`src/rtl/cpu_csr_pkg.sv`:
```
// Shared definitions for the Zicsr execution block: CSR addresses, funct3
// encodings, FSM states and the implemented-CSR membership test.
package cpu_csr_pkg;

  localparam logic [11:0] CSR_CYCLE    = 12'hC00;
  localparam logic [11:0] CSR_CYCLEH   = 12'hC80;
  localparam logic [11:0] CSR_TIME     = 12'hC01;
  localparam logic [11:0] CSR_TIMEH    = 12'hC81;
  localparam logic [11:0] CSR_INSTRET  = 12'hC02;
  localparam logic [11:0] CSR_INSTRETH = 12'hC82;

  typedef enum logic [2:0] {
    F3_RSVD0  = 3'b000,
    F3_CSRRW  = 3'b001,
    F3_CSRRS  = 3'b010,
    F3_CSRRC  = 3'b011,
    F3_RSVD4  = 3'b100,
    F3_CSRRWI = 3'b101,
    F3_CSRRSI = 3'b110,
    F3_CSRRCI = 3'b111
  } funct3_e;

  typedef enum logic [1:0] {
    ST_IDLE,
    ST_READ,
    ST_WRITE,
    ST_DONE
  } state_e;

  function automatic logic is_impl_csr(input logic [11:0] addr);
    case (addr)
      CSR_CYCLE, CSR_CYCLEH, CSR_TIME,
      CSR_TIMEH, CSR_INSTRET, CSR_INSTRETH: return 1'b1;
      default:                              return 1'b0;
    endcase
  endfunction

endpackage

```
`src/rtl/cpu_csr_alu.sv`:
```
// Read-modify-write datapath for the Zicsr instructions: produces the new
// CSR value from the old value and the (register or immediate) operand.
module cpu_csr_alu
  import cpu_csr_pkg::*;
(
  input  logic [2:0]  funct3_i,
  input  logic [31:0] old_i,
  input  logic [31:0] operand_i,
  output logic [31:0] new_o
);

  always_comb begin
    // NOTE: default first so every path assigns new_o and no latch is inferred.
    new_o = old_i;
    case (funct3_e'(funct3_i))
      F3_CSRRW, F3_CSRRWI: new_o = operand_i;
      F3_CSRRS, F3_CSRRSI: new_o = old_i | operand_i;
      F3_CSRRC, F3_CSRRCI: new_o = old_i & ~operand_i;
      default:             new_o = old_i;
    endcase
  end

endmodule

```
`src/rtl/cpu_csr_exec.sv`:
```
// Zicsr execution FSM: latches a request, reads the CSR, computes and writes
// the new value, and reports done/illegal/retire three cycles after start.
module cpu_csr_exec
  import cpu_csr_pkg::*;
#(
  // One extra writable CSR the attached CSR file may implement.
  parameter logic [11:0] EXTRA_CSR_ADDR = CSR_CYCLE
) (
  input  logic        clk,
  input  logic        rst,
  input  logic        start,
  input  logic [2:0]  funct3,
  input  logic [11:0] csr_addr,
  input  logic [4:0]  rs1_idx,
  input  logic [31:0] rs1_val,
  input  logic        kill,
  output logic        busy,
  output logic        done,
  output logic        illegal,
  output logic [31:0] rd_val,
  output logic        retire,
  output logic [11:0] csr_addr_o,
  input  logic [31:0] csr_rdata,
  output logic [31:0] csr_wdata,
  output logic        csr_wr
);

  state_e      state_q;
  logic [2:0]  funct3_q;
  logic [11:0] addr_q;
  logic [4:0]  rs1_idx_q;
  logic [31:0] rs1_val_q;
  logic [31:0] rd_val_q;
  logic [31:0] wdata_q;
  logic        illegal_q;
  logic        wr_en_q;

  logic [31:0] operand;
  logic [31:0] wdata_d;
  logic        wr_intent;
  logic        illegal_d;

  assign operand   = funct3_q[2] ? {27'd0, rs1_idx_q} : rs1_val_q;
  // Set/clear forms with rs1/uimm of zero are pure reads.
  assign wr_intent = (funct3_q[1:0] == 2'b01) || (rs1_idx_q != 5'd0);
  assign illegal_d = (funct3_q[1:0] == 2'b00)
                  || !(is_impl_csr(addr_q) || (addr_q == EXTRA_CSR_ADDR))
                  || (wr_intent && (addr_q[11:10] == 2'b11));

  cpu_csr_alu u_alu (
    .funct3_i  (funct3_q),
    .old_i     (csr_rdata),
    .operand_i (operand),
    .new_o     (wdata_d)
  );

  always_ff @(posedge clk) begin
    // NOTE: sequential state uses non-blocking assignments only.
    if (rst) begin
      state_q   <= ST_IDLE;
      funct3_q  <= 3'd0;
      addr_q    <= 12'd0;
      rs1_idx_q <= 5'd0;
      rs1_val_q <= 32'd0;
      rd_val_q  <= 32'd0;
      wdata_q   <= 32'd0;
      illegal_q <= 1'b0;
      wr_en_q   <= 1'b0;
    end else if (kill) begin
      state_q <= ST_IDLE;
    end else begin
      case (state_q)
        ST_IDLE: if (start) begin
          funct3_q  <= funct3;
          addr_q    <= csr_addr;
          rs1_idx_q <= rs1_idx;
          rs1_val_q <= rs1_val;
          state_q   <= ST_READ;
        end
        ST_READ: begin
          rd_val_q  <= csr_rdata;
          wdata_q   <= wdata_d;
          illegal_q <= illegal_d;
          wr_en_q   <= wr_intent && !illegal_d;
          state_q   <= ST_WRITE;
        end
        ST_WRITE: state_q <= ST_DONE;
        default:  state_q <= ST_IDLE;
      endcase
    end
  end

  // kill must suppress the strobes in the very cycle it is seen.
  assign busy       = (state_q != ST_IDLE);
  assign done       = (state_q == ST_DONE) && !kill;
  assign retire     = done && !illegal_q;
  assign csr_wr     = (state_q == ST_WRITE) && wr_en_q && !kill;
  assign illegal    = illegal_q;
  assign rd_val     = rd_val_q;
  assign csr_wdata  = wdata_q;
  assign csr_addr_o = addr_q;

endmodule

```
`config.mk`:
```
export PLATFORM = ihp-sg13g2
export DESIGN_NAME = cpu_csr_exec
export DESIGN_NICKNAME = d
export VERILOG_FILES = /design/src/rtl/cpu_csr_pkg.sv /design/src/rtl/cpu_csr_alu.sv /design/src/rtl/cpu_csr_exec.sv
export SDC_FILE = /design/constraint.sdc
export NUM_CORES = 1
export LEC_CHECK = 0
export BUFFER_PORTS_ARGS = -buffer_cell sg13g2_buf_2
export CAP_MARGIN = 20
export CORE_ASPECT_RATIO = 0.7
export CORE_MARGIN = 17
export CORE_UTILIZATION = 49
export DETAILED_ROUTE_END_ITERATION = 8
export PLACE_DENSITY = 0.86
export SLEW_MARGIN = 0
export SYNTH_ARGS = -nofsm -noshare
export SYNTH_HDL_FRONTEND = slang
export SYNTH_SLANG_ARGS = --single-unit
```
`constraint.sdc`:
```
create_clock -name clk -period 0.9 [get_ports clk]
set_clock_uncertainty 0.05 [all_clocks]
set_input_delay 0.09 -clock clk [delete_from_list [all_inputs] [get_ports clk]]
set_output_delay 0.09 -clock clk [all_outputs]
set_load 0.05 [all_outputs]
```
==> results of run 1 <==
-- repair_timing --
item,CTS,global route
endpoints found under the hold margin,118,0
setup buffers,16,12
pin swaps,94,36
hold buffers,87,0
endpoints found under the setup margin,126,165
resized for setup,203,115
-- Yosys cell counts, types with 7 or more instances --
library cell | instances | area [um^2]
nor2_1 | 27 | 196
buf_8 | 17 | 401
nor2b_1 | 28 | 254
a21oi_1 | 96 | 871
buf_16 | 13 | 590
a221oi_1 | 26 | 377
buf_1 | 15 | 109
xnor2_1 | 7 | 102
dfrbpq_1 | 119 | 5830
o21ai_1 | 60 | 544
buf_2 | 8 | 72.6
nand2_1 | 170 | 1230
-- stage by stage --
stage	cell area (um^2)	TNS, ns	setup slack, ns	power (mW)
4_1_cts	18200	-23.51	-0.300	16.6
2_1_floorplan	12000	-7.50	-0.147	8.33
3_3_place_gp	13700	-9.14	-0.151	8.66
6_report	19100	-34.30	-0.356	17.0
5_1_grt	19100	-40.99	-0.429	17.4
3_5_place_dp	13700	-14.93	-0.216	8.69
-- registers in the layout (all words and copies together) (netlist names) --
register / cells
csr_addr_o: 12
state_q: 2
rs1_idx_q: 5
funct3_q: 3
rd_val: 32
csr_wdata: 32
rs1_val_q: 32
illegal: 1
-- logic make-up (layout without fill, tap and decap cells) --
| logic type | Yosys count | in the layout |
|---|---|---|
| AND/OR/NAND/NOR | 241 | 241 |
| AO/OA/AOI/OAI | 188 | 188 |
| flip-flops | 119 | 119 |
| buffers and inverters | 60 | 452 |
| XOR/XNOR | 7 | 7 |
| multiplexers | 5 | 5 |
| other | 2 | 120 |
-- routing by layer --
metal	track usage, %	wire (um)	vias up
Metal5	0	37	-
Metal1	-	-	3115
Metal3	18.3	14400	476
Metal4	0.489	3350	4
Metal2	34.6	20500	3362
-- cell type report --
class | count | area (um^2) | share of cell area, %
Clock buffer | 52 | 1530 | 8.00
Multi-Input combinational cell | 441 | 4700 | 24.6
Clock inverter | 9 | 49.0 | 0.257
Tie cell | 120 | 871 | 4.56
Sequential cell | 119 | 5850 | 30.6
Timing Repair Buffer | 387 | 6070 | 31.8
Inverter | 4 | 27.2 | 0.143
-- cell usage in the layout, fill, tap and decap left out, types with 3 or more instances in the layout --
cell,netlist,final
buf_4,3,30
nand2_2,0,110
tiehi,1,119
dfrbpq_1,119,110
a221oi_1,26,26
nor2b_2,2,3
buf_1,15,44
buf_16,13,41
nor2_1,27,26
buf_2,8,140
buf_8,17,97
nor4_1,4,4
nand2_1,170,60
nor2b_1,28,27
xnor2_1,7,7
a21oi_2,0,65
a21o_1,5,5
a21oi_1,96,31
inv_1,3,12
mux2_1,5,5
o21ai_1,60,60
dlygate4sd3_1,0,87
dfrbpq_2,0,9
-- power groups by stage --
| stage | Combinational, mW | Clock, mW | Sequential [mW] |
|---|---|---|---|
| 2_1_floorplan | 0.632 | 0 | 7.69 |
| 3_3_place_gp | 1.12 | 0 | 7.54 |
| 3_5_place_dp | 1.14 | 0 | 7.55 |
| 4_1_cts | 1.64 | 7.46 | 7.50 |
| 5_1_grt | 1.98 | 7.93 | 7.53 |
| 6_report | 1.88 | 7.62 | 7.52 |
-- worst min path at each step --
stage                      from            end  slack [ns]  depth (start not counted)
floorplan                  kill     state_q[1]         0.1                          1
global placement    rs1_val[19]  rs1_val_q[19]        0.21                          3
detailed placement   rs1_val[3]   rs1_val_q[3]        0.22                          3
CTS                        kill  rs1_val_q[13]        0.14                          6
global route               kill  rs1_val_q[13]        0.19                          6
finish                     kill  rs1_val_q[13]        0.20                          6
-- worst reg2reg max path, stage delays in order (launching register included) --
cell      delay [ns]
dfrbpq_2        0.19
nor2b_2         0.13
buf_1           0.08
buf_2           0.07
nor2b_2         0.15
buf_8           0.13
buf_16          0.09
buf_16          0.07
o21ai_1         0.06
nor2_1          0.09
==> metrics, run 1 <==
mux cell area share after synthesis=0.824%; Post-Syn Area=11000 um^2; clock root buffer=buf_8; worst path bufs/invs=2; GRT Total Usage=12.9%; max-fanout violation count=1; # DRC=0; tap cells=0; Filler cells=552; Crit. Startpoint=state_q[0]; library cells used by synthesis=30; Net Switching=3.34 mW; final core occ=88.4%; YS warnings=1; Rel. slew slack=90.1%; Sw Ratio=19.6%; wirelength, routed=38.3 mm; Worst Setup Path Type=reg -> out; Cell Int Power=13.7 mW; initial drt markers=623; pwr dens=892 nW/um^2; Worst-Skew Late Latency=0.37 ns; Synth Instances=622; Final #Nets=1210; most used cell, CP=nor2b_2; largest family of logic cells by synthesized area=simple AND/OR/NAND/NOR gates; vias=6957; num ports=169; total grt overflow=0; period utilisation layout=140%; detailed placement HPWL=20.4 mm; Die Y=159 um; reg2reg path depth=9; peak supply drop=13.7 mV; via/cell ratio=6.15; Worst Path Required=0.76 ns; Inserted Diodes=0; outcome=complete, but fails checks; Max stage delay on crit path=0.19 ns; unrepaired setup endpoints after global routing=true; port bufs=167; Layout Cells excl Fill=1132; Fin Hold WS=0.195 ns; Leakage=413 nW; Synth Area per Inst=17.7 um^2; Crit Reg-Reg Endpoint=csr_wdata[11]; top_reg_cell synth=dfrbpq_1; Hold WC Path Type=in -> reg; die area=34000 um^2; DR WL/cell=33.8 um; Seq/Total Area, Yosys=52.9%; crit-path max FO=2; complex-gate fraction of the synthesized area=17.0%; max-capacitance violation count=0; xor and xnor area share after synthesis=0.923%; H-tree depth=5; max frequency=796 MHz; Slowest cell on crit path=dfrbpq_2; CP endpoint=retire; vias in the first global route=6575; simple-gate share of the synthesized area=17.0%; layout cell share with drive strength beyond 1=44.4%; final setup margin=-0.356 ns; DRT antenna net count=0; Slew @ Worst Pin=0.247 ns; Rows=32; Placer Congestion=0.552; Num CTS Buffers=49; failing checks=max-fanout violations, negative setup slack; sequential power share=44.2%; R2R Path Start=state_q[0]; largest net degree at the start of global routing=17; synthesis-stage register bit count=119; Starting Density=51.0%; Hold Violations, Final=0; core area=21600 um^2; Horiz. Die Dim=213 um; Reg clk slew, reported paths=0.03 ns; CTS max path bufs=3; Final Setup Violations=120; Final Critical Period=1.26 ns; combinational share of power=11.1%; Layout area overhead=73.3%; first-pass GRT wire length=49.9 mm; CP Launch Type=flop; max-slew violations=0; initial antenna violation count=0; DR pass1 iterations=5; CP Cell Sequence=nor2b_2 > buf_1 > and2_2 > nor2b_2 > buf_8; worst endpoint data arrival time=1.12 ns; Worst path depth=5; Top delay family on crit path=simple AND/OR/NAND/NOR gates; clk sinks=119; placed instance count=961; CTS tree=done; reg-to-reg setup timing slack=-0.35 ns; Critical Path End Type=output port; clock share of power=44.7%
(Power assumes the default switching activity.)
==> inputs of run 2 (changes only) <==
CORE_UTILIZATION = 54   (was 49)
PLACE_DENSITY = 0.89   (was 0.86)
clock period = 1.2 ns   (was 0.9 ns; I/O delays follow)
==> metrics, run 2 (same netlist as run 1, synthesis figures left out) <==
Critical Path End Type=output port; Filler cells=753 (+36%); leading cell type in the layout, fill and taps excluded=buf_2; core area=20000 um^2 (-7.6%); DRT antenna net count=0 (unchanged); detailed placement HPWL=19.8 mm (-3.2%); vias in the first global route=6236 (-5.2%); Final #Nets=1168 (-3.5%); Placer Congestion=0.564 (+2.1%); Hold WC Path Type=in -> reg; initial drt markers=483 (-22%); Hold Violations, Final=0 (unchanged); peak supply drop=26.7 mV (+95%); clock root buffer=buf_8; Final Setup Violations=0 (-100%); via/cell ratio=5.62 (-8.5%); DR pass1 iterations=4 (-1); CTS max path bufs=3 (unchanged); Reg clk slew, reported paths=0.03 ns (about the same); Worst Path Required=1.03 ns (+0.27 ns); Fin Hold WS=0.238 ns (+0.0424 ns); Leakage=394 nW (-4.6%); outcome=complete, but fails checks; initial antenna violation count=0 (unchanged); max-slew violations=0 (unchanged); CP Launch Type=flop; tap cells=0 (unchanged); num ports=169 (unchanged); clk sinks=119 (unchanged); first-pass GRT wire length=45.5 mm (-8.9%); failing checks=max-fanout violations; Num CTS Buffers=49 (unchanged); crit-path max FO=3 (+1); layout cell share with drive strength beyond 1=24.3% (-20 points); DR WL/cell=27.3 um (-19%); Rel. slew slack=92.0% (+1.9 points); fin area=16100 um^2 (-16%); period utilisation layout=98.1%; H-tree depth=5 (unchanged); Layout area overhead=45.9%; Rows=31 (-3.1%); Horiz. Die Dim=205 um (-4.0%); # DRC=0 (unchanged); Die Y=153 um (-3.7%); most frequent cells in the layout=187 x buf_2, 170 x nand2_1, 119 x tiehi; GRT Total Usage=12.8% (-0.14 points); wirelength, routed=29.7 mm (-22%); CTS tree=done; Worst Setup Path Type=reg -> out; Slew @ Worst Pin=0.199 ns (-0.0479 ns); Post-DP Area=13000 um^2 (-5.0%); die area=31400 um^2 (-7.6%); max frequency=850 MHz; total grt overflow=0 (unchanged); worst endpoint data arrival time=1.01 ns (-0.11 ns); reg-to-reg setup timing slack=0.03 ns (+0.38 ns); setup TNS=0 ns (+34.30 ns); vias=6110 (-12%); Final Critical Period=1.18 ns; Starting Density=55.2% (+4.2 points); pwr dens=759 nW/um^2 (-15%); max-fanout violation count=1 (unchanged); max-capacitance violation count=0 (unchanged); largest net degree at the start of global routing=17 (unchanged); port bufs=167 (unchanged); unrepaired setup endpoints after global routing=true; Inserted Diodes=0 (unchanged); Worst-Skew Late Latency=0.36 ns (about the same)
[run 2: cell count changes in the layout (fill, tap and decap cells not counted), moves of 7 or more]
cell,previous run,this run
buf_1,44,55
buf_4,30,6
buf_8,97,43
dfrbpq_1,110,117
nand2_1,60,170
buf_2,140,187
a21oi_1,31,93
buf_16,41,16
nand2_2,110,0
a21oi_2,65,3
dfrbpq_2,9,2
[run 2: worst max-delay path, cell delays in order (launching register included)]
cell and delay [ns]:
dfrbpq_2 0.18, nor2b_2 0.12, and2_1 0.12, nor2b_2 0.13, buf_8 0.10
[run 2: cell type report]
class                   count  area (um^2)  area share, %
clock inverters             9         49.0          0.305
inverters                   4         27.2          0.169
flip-flops and latches    119         5830           36.3
repair buffers            345         3840           23.9
clock buffers              49         1500           9.36
tie cells                 120          871           5.42
multi-input cells         441         3950           24.6
[run 2: where the power goes]
| part | internal (mW) | switching, mW | total [mW] |
|---|---|---|---|
| combinational | 0.444 | 0.548 | 0.992 |
| sequential | 5.56 | 0.0703 | 5.63 |
| clock | 3.96 | 1.62 | 5.58 |
[run 2: worst paths after layout]
check                    from       endpoint  depth (start not counted)
setup / recovery   state_q[0]         retire                          4
setup reg to reg  funct3_q[2]  csr_wdata[11]                          6
hold / removal           kill     state_q[1]                          3
hold reg to reg    rd_val[24]     rd_val[24]                          2
[run 2: stage by stage]
stage                     utilization [%]  instances  power [mW]  setup slack [ns]
after floorplan                         -        740        6.23            0.0566
final                                80.5       1087        12.2            0.0233
after global routing                 80.5       1087        12.5           -0.0460
after global placement               65.1        938        6.40            0.0780
after detailed placement             65.1        938        6.42          -0.00367
after CTS                            80.2       1084        12.1           0.00985
[run 2: per-layer routing]
| layer | track usage (%) | vias to the layer above | routed length, um |
|---|---|---|---|
| Metal1 | - | 3020 | - |
| Metal2 | 34.0 | 2796 | 15900 |
| Metal3 | 18.5 | 292 | 12100 |
| Metal4 | 0.483 | 2 | 1640 |
| Metal5 | 0 | - | 13 |
[run 2: what timing repair did]
action / CTS / global route
hold endpoints to repair: 118 / 0
hold buffers: 87 / 0
setup endpoints to repair: 3 / 35
pin swaps: 1 / 2
resized for setup: 7 / 10
setup buffers: 1 / 3
==> inputs of run 3 (changes only) <==
ABC_AREA = 1   (was unset)
==> metrics, run 3 <==
Leakage=379 nW (-4.0%); Fin Hold WS=0.185 ns (-0.0526 ns); Metal3 wire length=12.7 mm (+4.7%); detailed placement HPWL=19.2 mm (-3.0%); YS warnings=1 (unchanged); Final Critical Period=1.25 ns (+0.0742 ns); Placer Congestion=0.573 (+1.6%); Inserted Diodes=0 (unchanged); layout cell share with drive strength beyond 1=27.6% (+3.3 points); CTS max path bufs=3 (unchanged); Final Setup Violations=2 (+2); die area=31500 um^2 (+0.20%); outcome=complete, but fails checks; Metal4 WL=1.32 mm (-20%); Routed Metal2 length=16.0 mm (+0.29%); leading cell type in the layout, fill and taps excluded=buf_2; pwr dens=755 nW/um^2 (-0.50%); Num CTS Buffers=49 (unchanged); Horiz. Die Dim=205 um (+0.11%); DR pass1 iterations=4 (unchanged); wirelength, routed=30.0 mm (+1.1%); Final #Nets=1245 (+6.6%); worst hold endpoint=rs1_val_q[3]; Worst Path Required=1.03 ns (about the same); vias=6317 (+3.4%); synth cell count leaders=119 x dfrbpq_1, 118 x o21ai_1, 88 x a21oi_1, 88 x nand2_1, 87 x inv_1; Synth area leader=dfrbpq_1; most frequent cells in the layout=189 x buf_2, 119 x tiehi, 118 x o21ai_1, 118 x dfrbpq_1, 96 x inv_1; max-fanout violation count=1 (unchanged); reg-to-reg setup timing slack=0.07 ns (+0.04 ns); CTS tree=done; via/cell ratio=5.43 (-3.5%); largest net degree at the start of global routing=17 (unchanged); footprint of the multi-input gates=4000 um^2 (+1.3%); top-count cell post-synth=dfrbpq_1; Rows=31 (unchanged); Filler cells=704 (-6.5%); Reg clk slew, reported paths=0.02 ns (about the same); crit-path max FO=4 (+1); peak supply drop=12.0 mV (-55%); DR WL/cell=25.8 um (-5.6%); first-pass GRT wire length=45.3 mm (-0.41%); share of the synthesized area in the top cell type=52.8% (-0.13 points); worst endpoint data arrival time=1.08 ns (+0.07 ns); Worst-Skew Late Latency=0.36 ns (about the same); overall power=12.5 mW (+2.6%); max-capacitance violation count=0 (unchanged); post-CTS setup buffer count=0 (-1); top_reg_cell synth=dfrbpq_1; synthesis-stage register bit count=119 (unchanged); port bufs=167 (unchanged); Layout area overhead=50.0%; DRT antenna net count=0 (unchanged); failing checks=max-fanout violations, negative setup slack; Hold Startpoint=start; GRT Total Usage=12.7% (-0.12 points); period utilisation layout=104% (+6.2 points); Die Y=154 um (about the same); Rel. slew slack=92.5% (+0.46 points); # DRC=0 (unchanged); initial drt markers=418 (-13%); Worst Setup Path Type=reg -> out; total grt overflow=0 (unchanged); Seq/Total Area, Yosys=52.8% (-0.13 points); Starting Density=55.3% (+0.14 points); Critical Path End Type=output port; vias in the first global route=6272 (+0.58%); library cells used by synthesis=21 (-30%); Post-Syn Area=11000 um^2 (+0.25%); initial antenna violation count=0 (unchanged); clock root buffer=buf_8; tap cells=0 (unchanged); max-slew violations=0 (unchanged); Synth Area per Inst=15.9 um^2 (-10%); final setup margin=-0.0509 ns (-0.0742 ns); H-tree depth=5 (unchanged); Sequential Area=5830 um^2 (about the same); Hold Violations, Final=0 (unchanged); max frequency=799 MHz (-5.9%); CP Launch Type=flop; highest routed layer=Metal5; clk sinks=119 (unchanged); Synth Instances=696 (+12%); top cells by area, synth=dfrbpq_1 53%, o21ai_1 9.7%, a21oi_2 7.9%; core area=20000 um^2 (unchanged); worst hold path depth=6 (+3); final core occ=83.0% (+2.5 points); Hold WC Path Type=in -> reg; reg2reg path depth=6 (unchanged); Crit Reg-Reg Endpoint=csr_addr_o[9]; num ports=169 (unchanged); R2R Path Start=state_q[1]; Slew @ Worst Pin=0.188 ns (-0.0114 ns)
run 3: cell count changes after synthesis, sizes merged, moves of 2 or more:
cell,change
nor4,-4
a21o,-5
o21ai,+58
xnor2,-7
nand2,-82
or2,-2
nor2b,-30
inv,+85
a21oi,+52
nor2,+44
mux2,-5
buf,-3
a221oi,-26
run 3: what timing repair did:
| action | 4_1_cts | 5_1_grt |
|---|---|---|
| hold buffers | 87 | 0 |
| gates resized for setup | 0 | 13 |
| endpoints found under the setup margin | 0 | 86 |
| endpoints found under the hold margin | 118 | 0 |
run 3: how the worst max path moves through the flow:
stage | startpoint | to | slack, ns
after global placement | state_q[0] | csr_wdata[7] | 0.16
final | state_q[1] | retire | -0.05
after CTS | state_q[0] | rd_val[14] | 0.05
after detailed placement | state_q[1] | rs1_val_q[22] | 0.11
after global routing | state_q[1] | retire | -0.1
after floorplan | illegal | retire | 0.20
run 3: stage by stage:
stage	instances	cell area, um^2	setup TNS [ns]	worst slack, ns
after floorplan	814	11900	0	0.198
after global placement	1018	13500	0	0.156
after detailed placement	1019	13500	0	0.105
after CTS	1164	16500	0	0.0525
after global routing	1164	16600	-0.187	-0.0981
final	1164	16600	-0.0549	-0.0509
run 3: area by class of cell:
| class | count | area share (%) |
|---|---|---|
| flip-flops and latches | 119 | 35.2 |
| multi-input cells | 433 | 24.1 |
| repair buffers | 345 | 23.1 |
| clock buffers | 49 | 9.08 |
| tie cells | 120 | 5.26 |
| inverters | 89 | 2.97 |
| clock inverters | 9 | 0.296 |
run 3: critical path, cell delays in order (launching register included):
cell,delay (ns)
dfrbpq_1,0.25
nand2_2,0.13
nor3_2,0.16
buf_4,0.18
run 3: logic make-up after synthesis:
kind of cell | after synthesis | synth area share, %
AO/OA/AOI/OAI | 266 | 24.8
other | 2 | 0.131
XOR/XNOR | 1 | 0.131
AND/OR/NAND/NOR | 166 | 11.0
flip-flops | 119 | 52.8
buffers and inverters | 142 | 11.1
run 3: power breakdown:
part	internal, mW	switching, mW	total, mW
registers	5.62	0.0743	5.70
logic	0.483	0.749	1.23
clock network	3.96	1.62	5.58
total	10.1	2.44	12.5
run 3: routing by layer:
metal	vias up	global-route usage (%)
Metal3	243	19.2
Metal5	-	0
Metal1	3176	-
Metal2	2896	32.7
Metal4	2	0.383
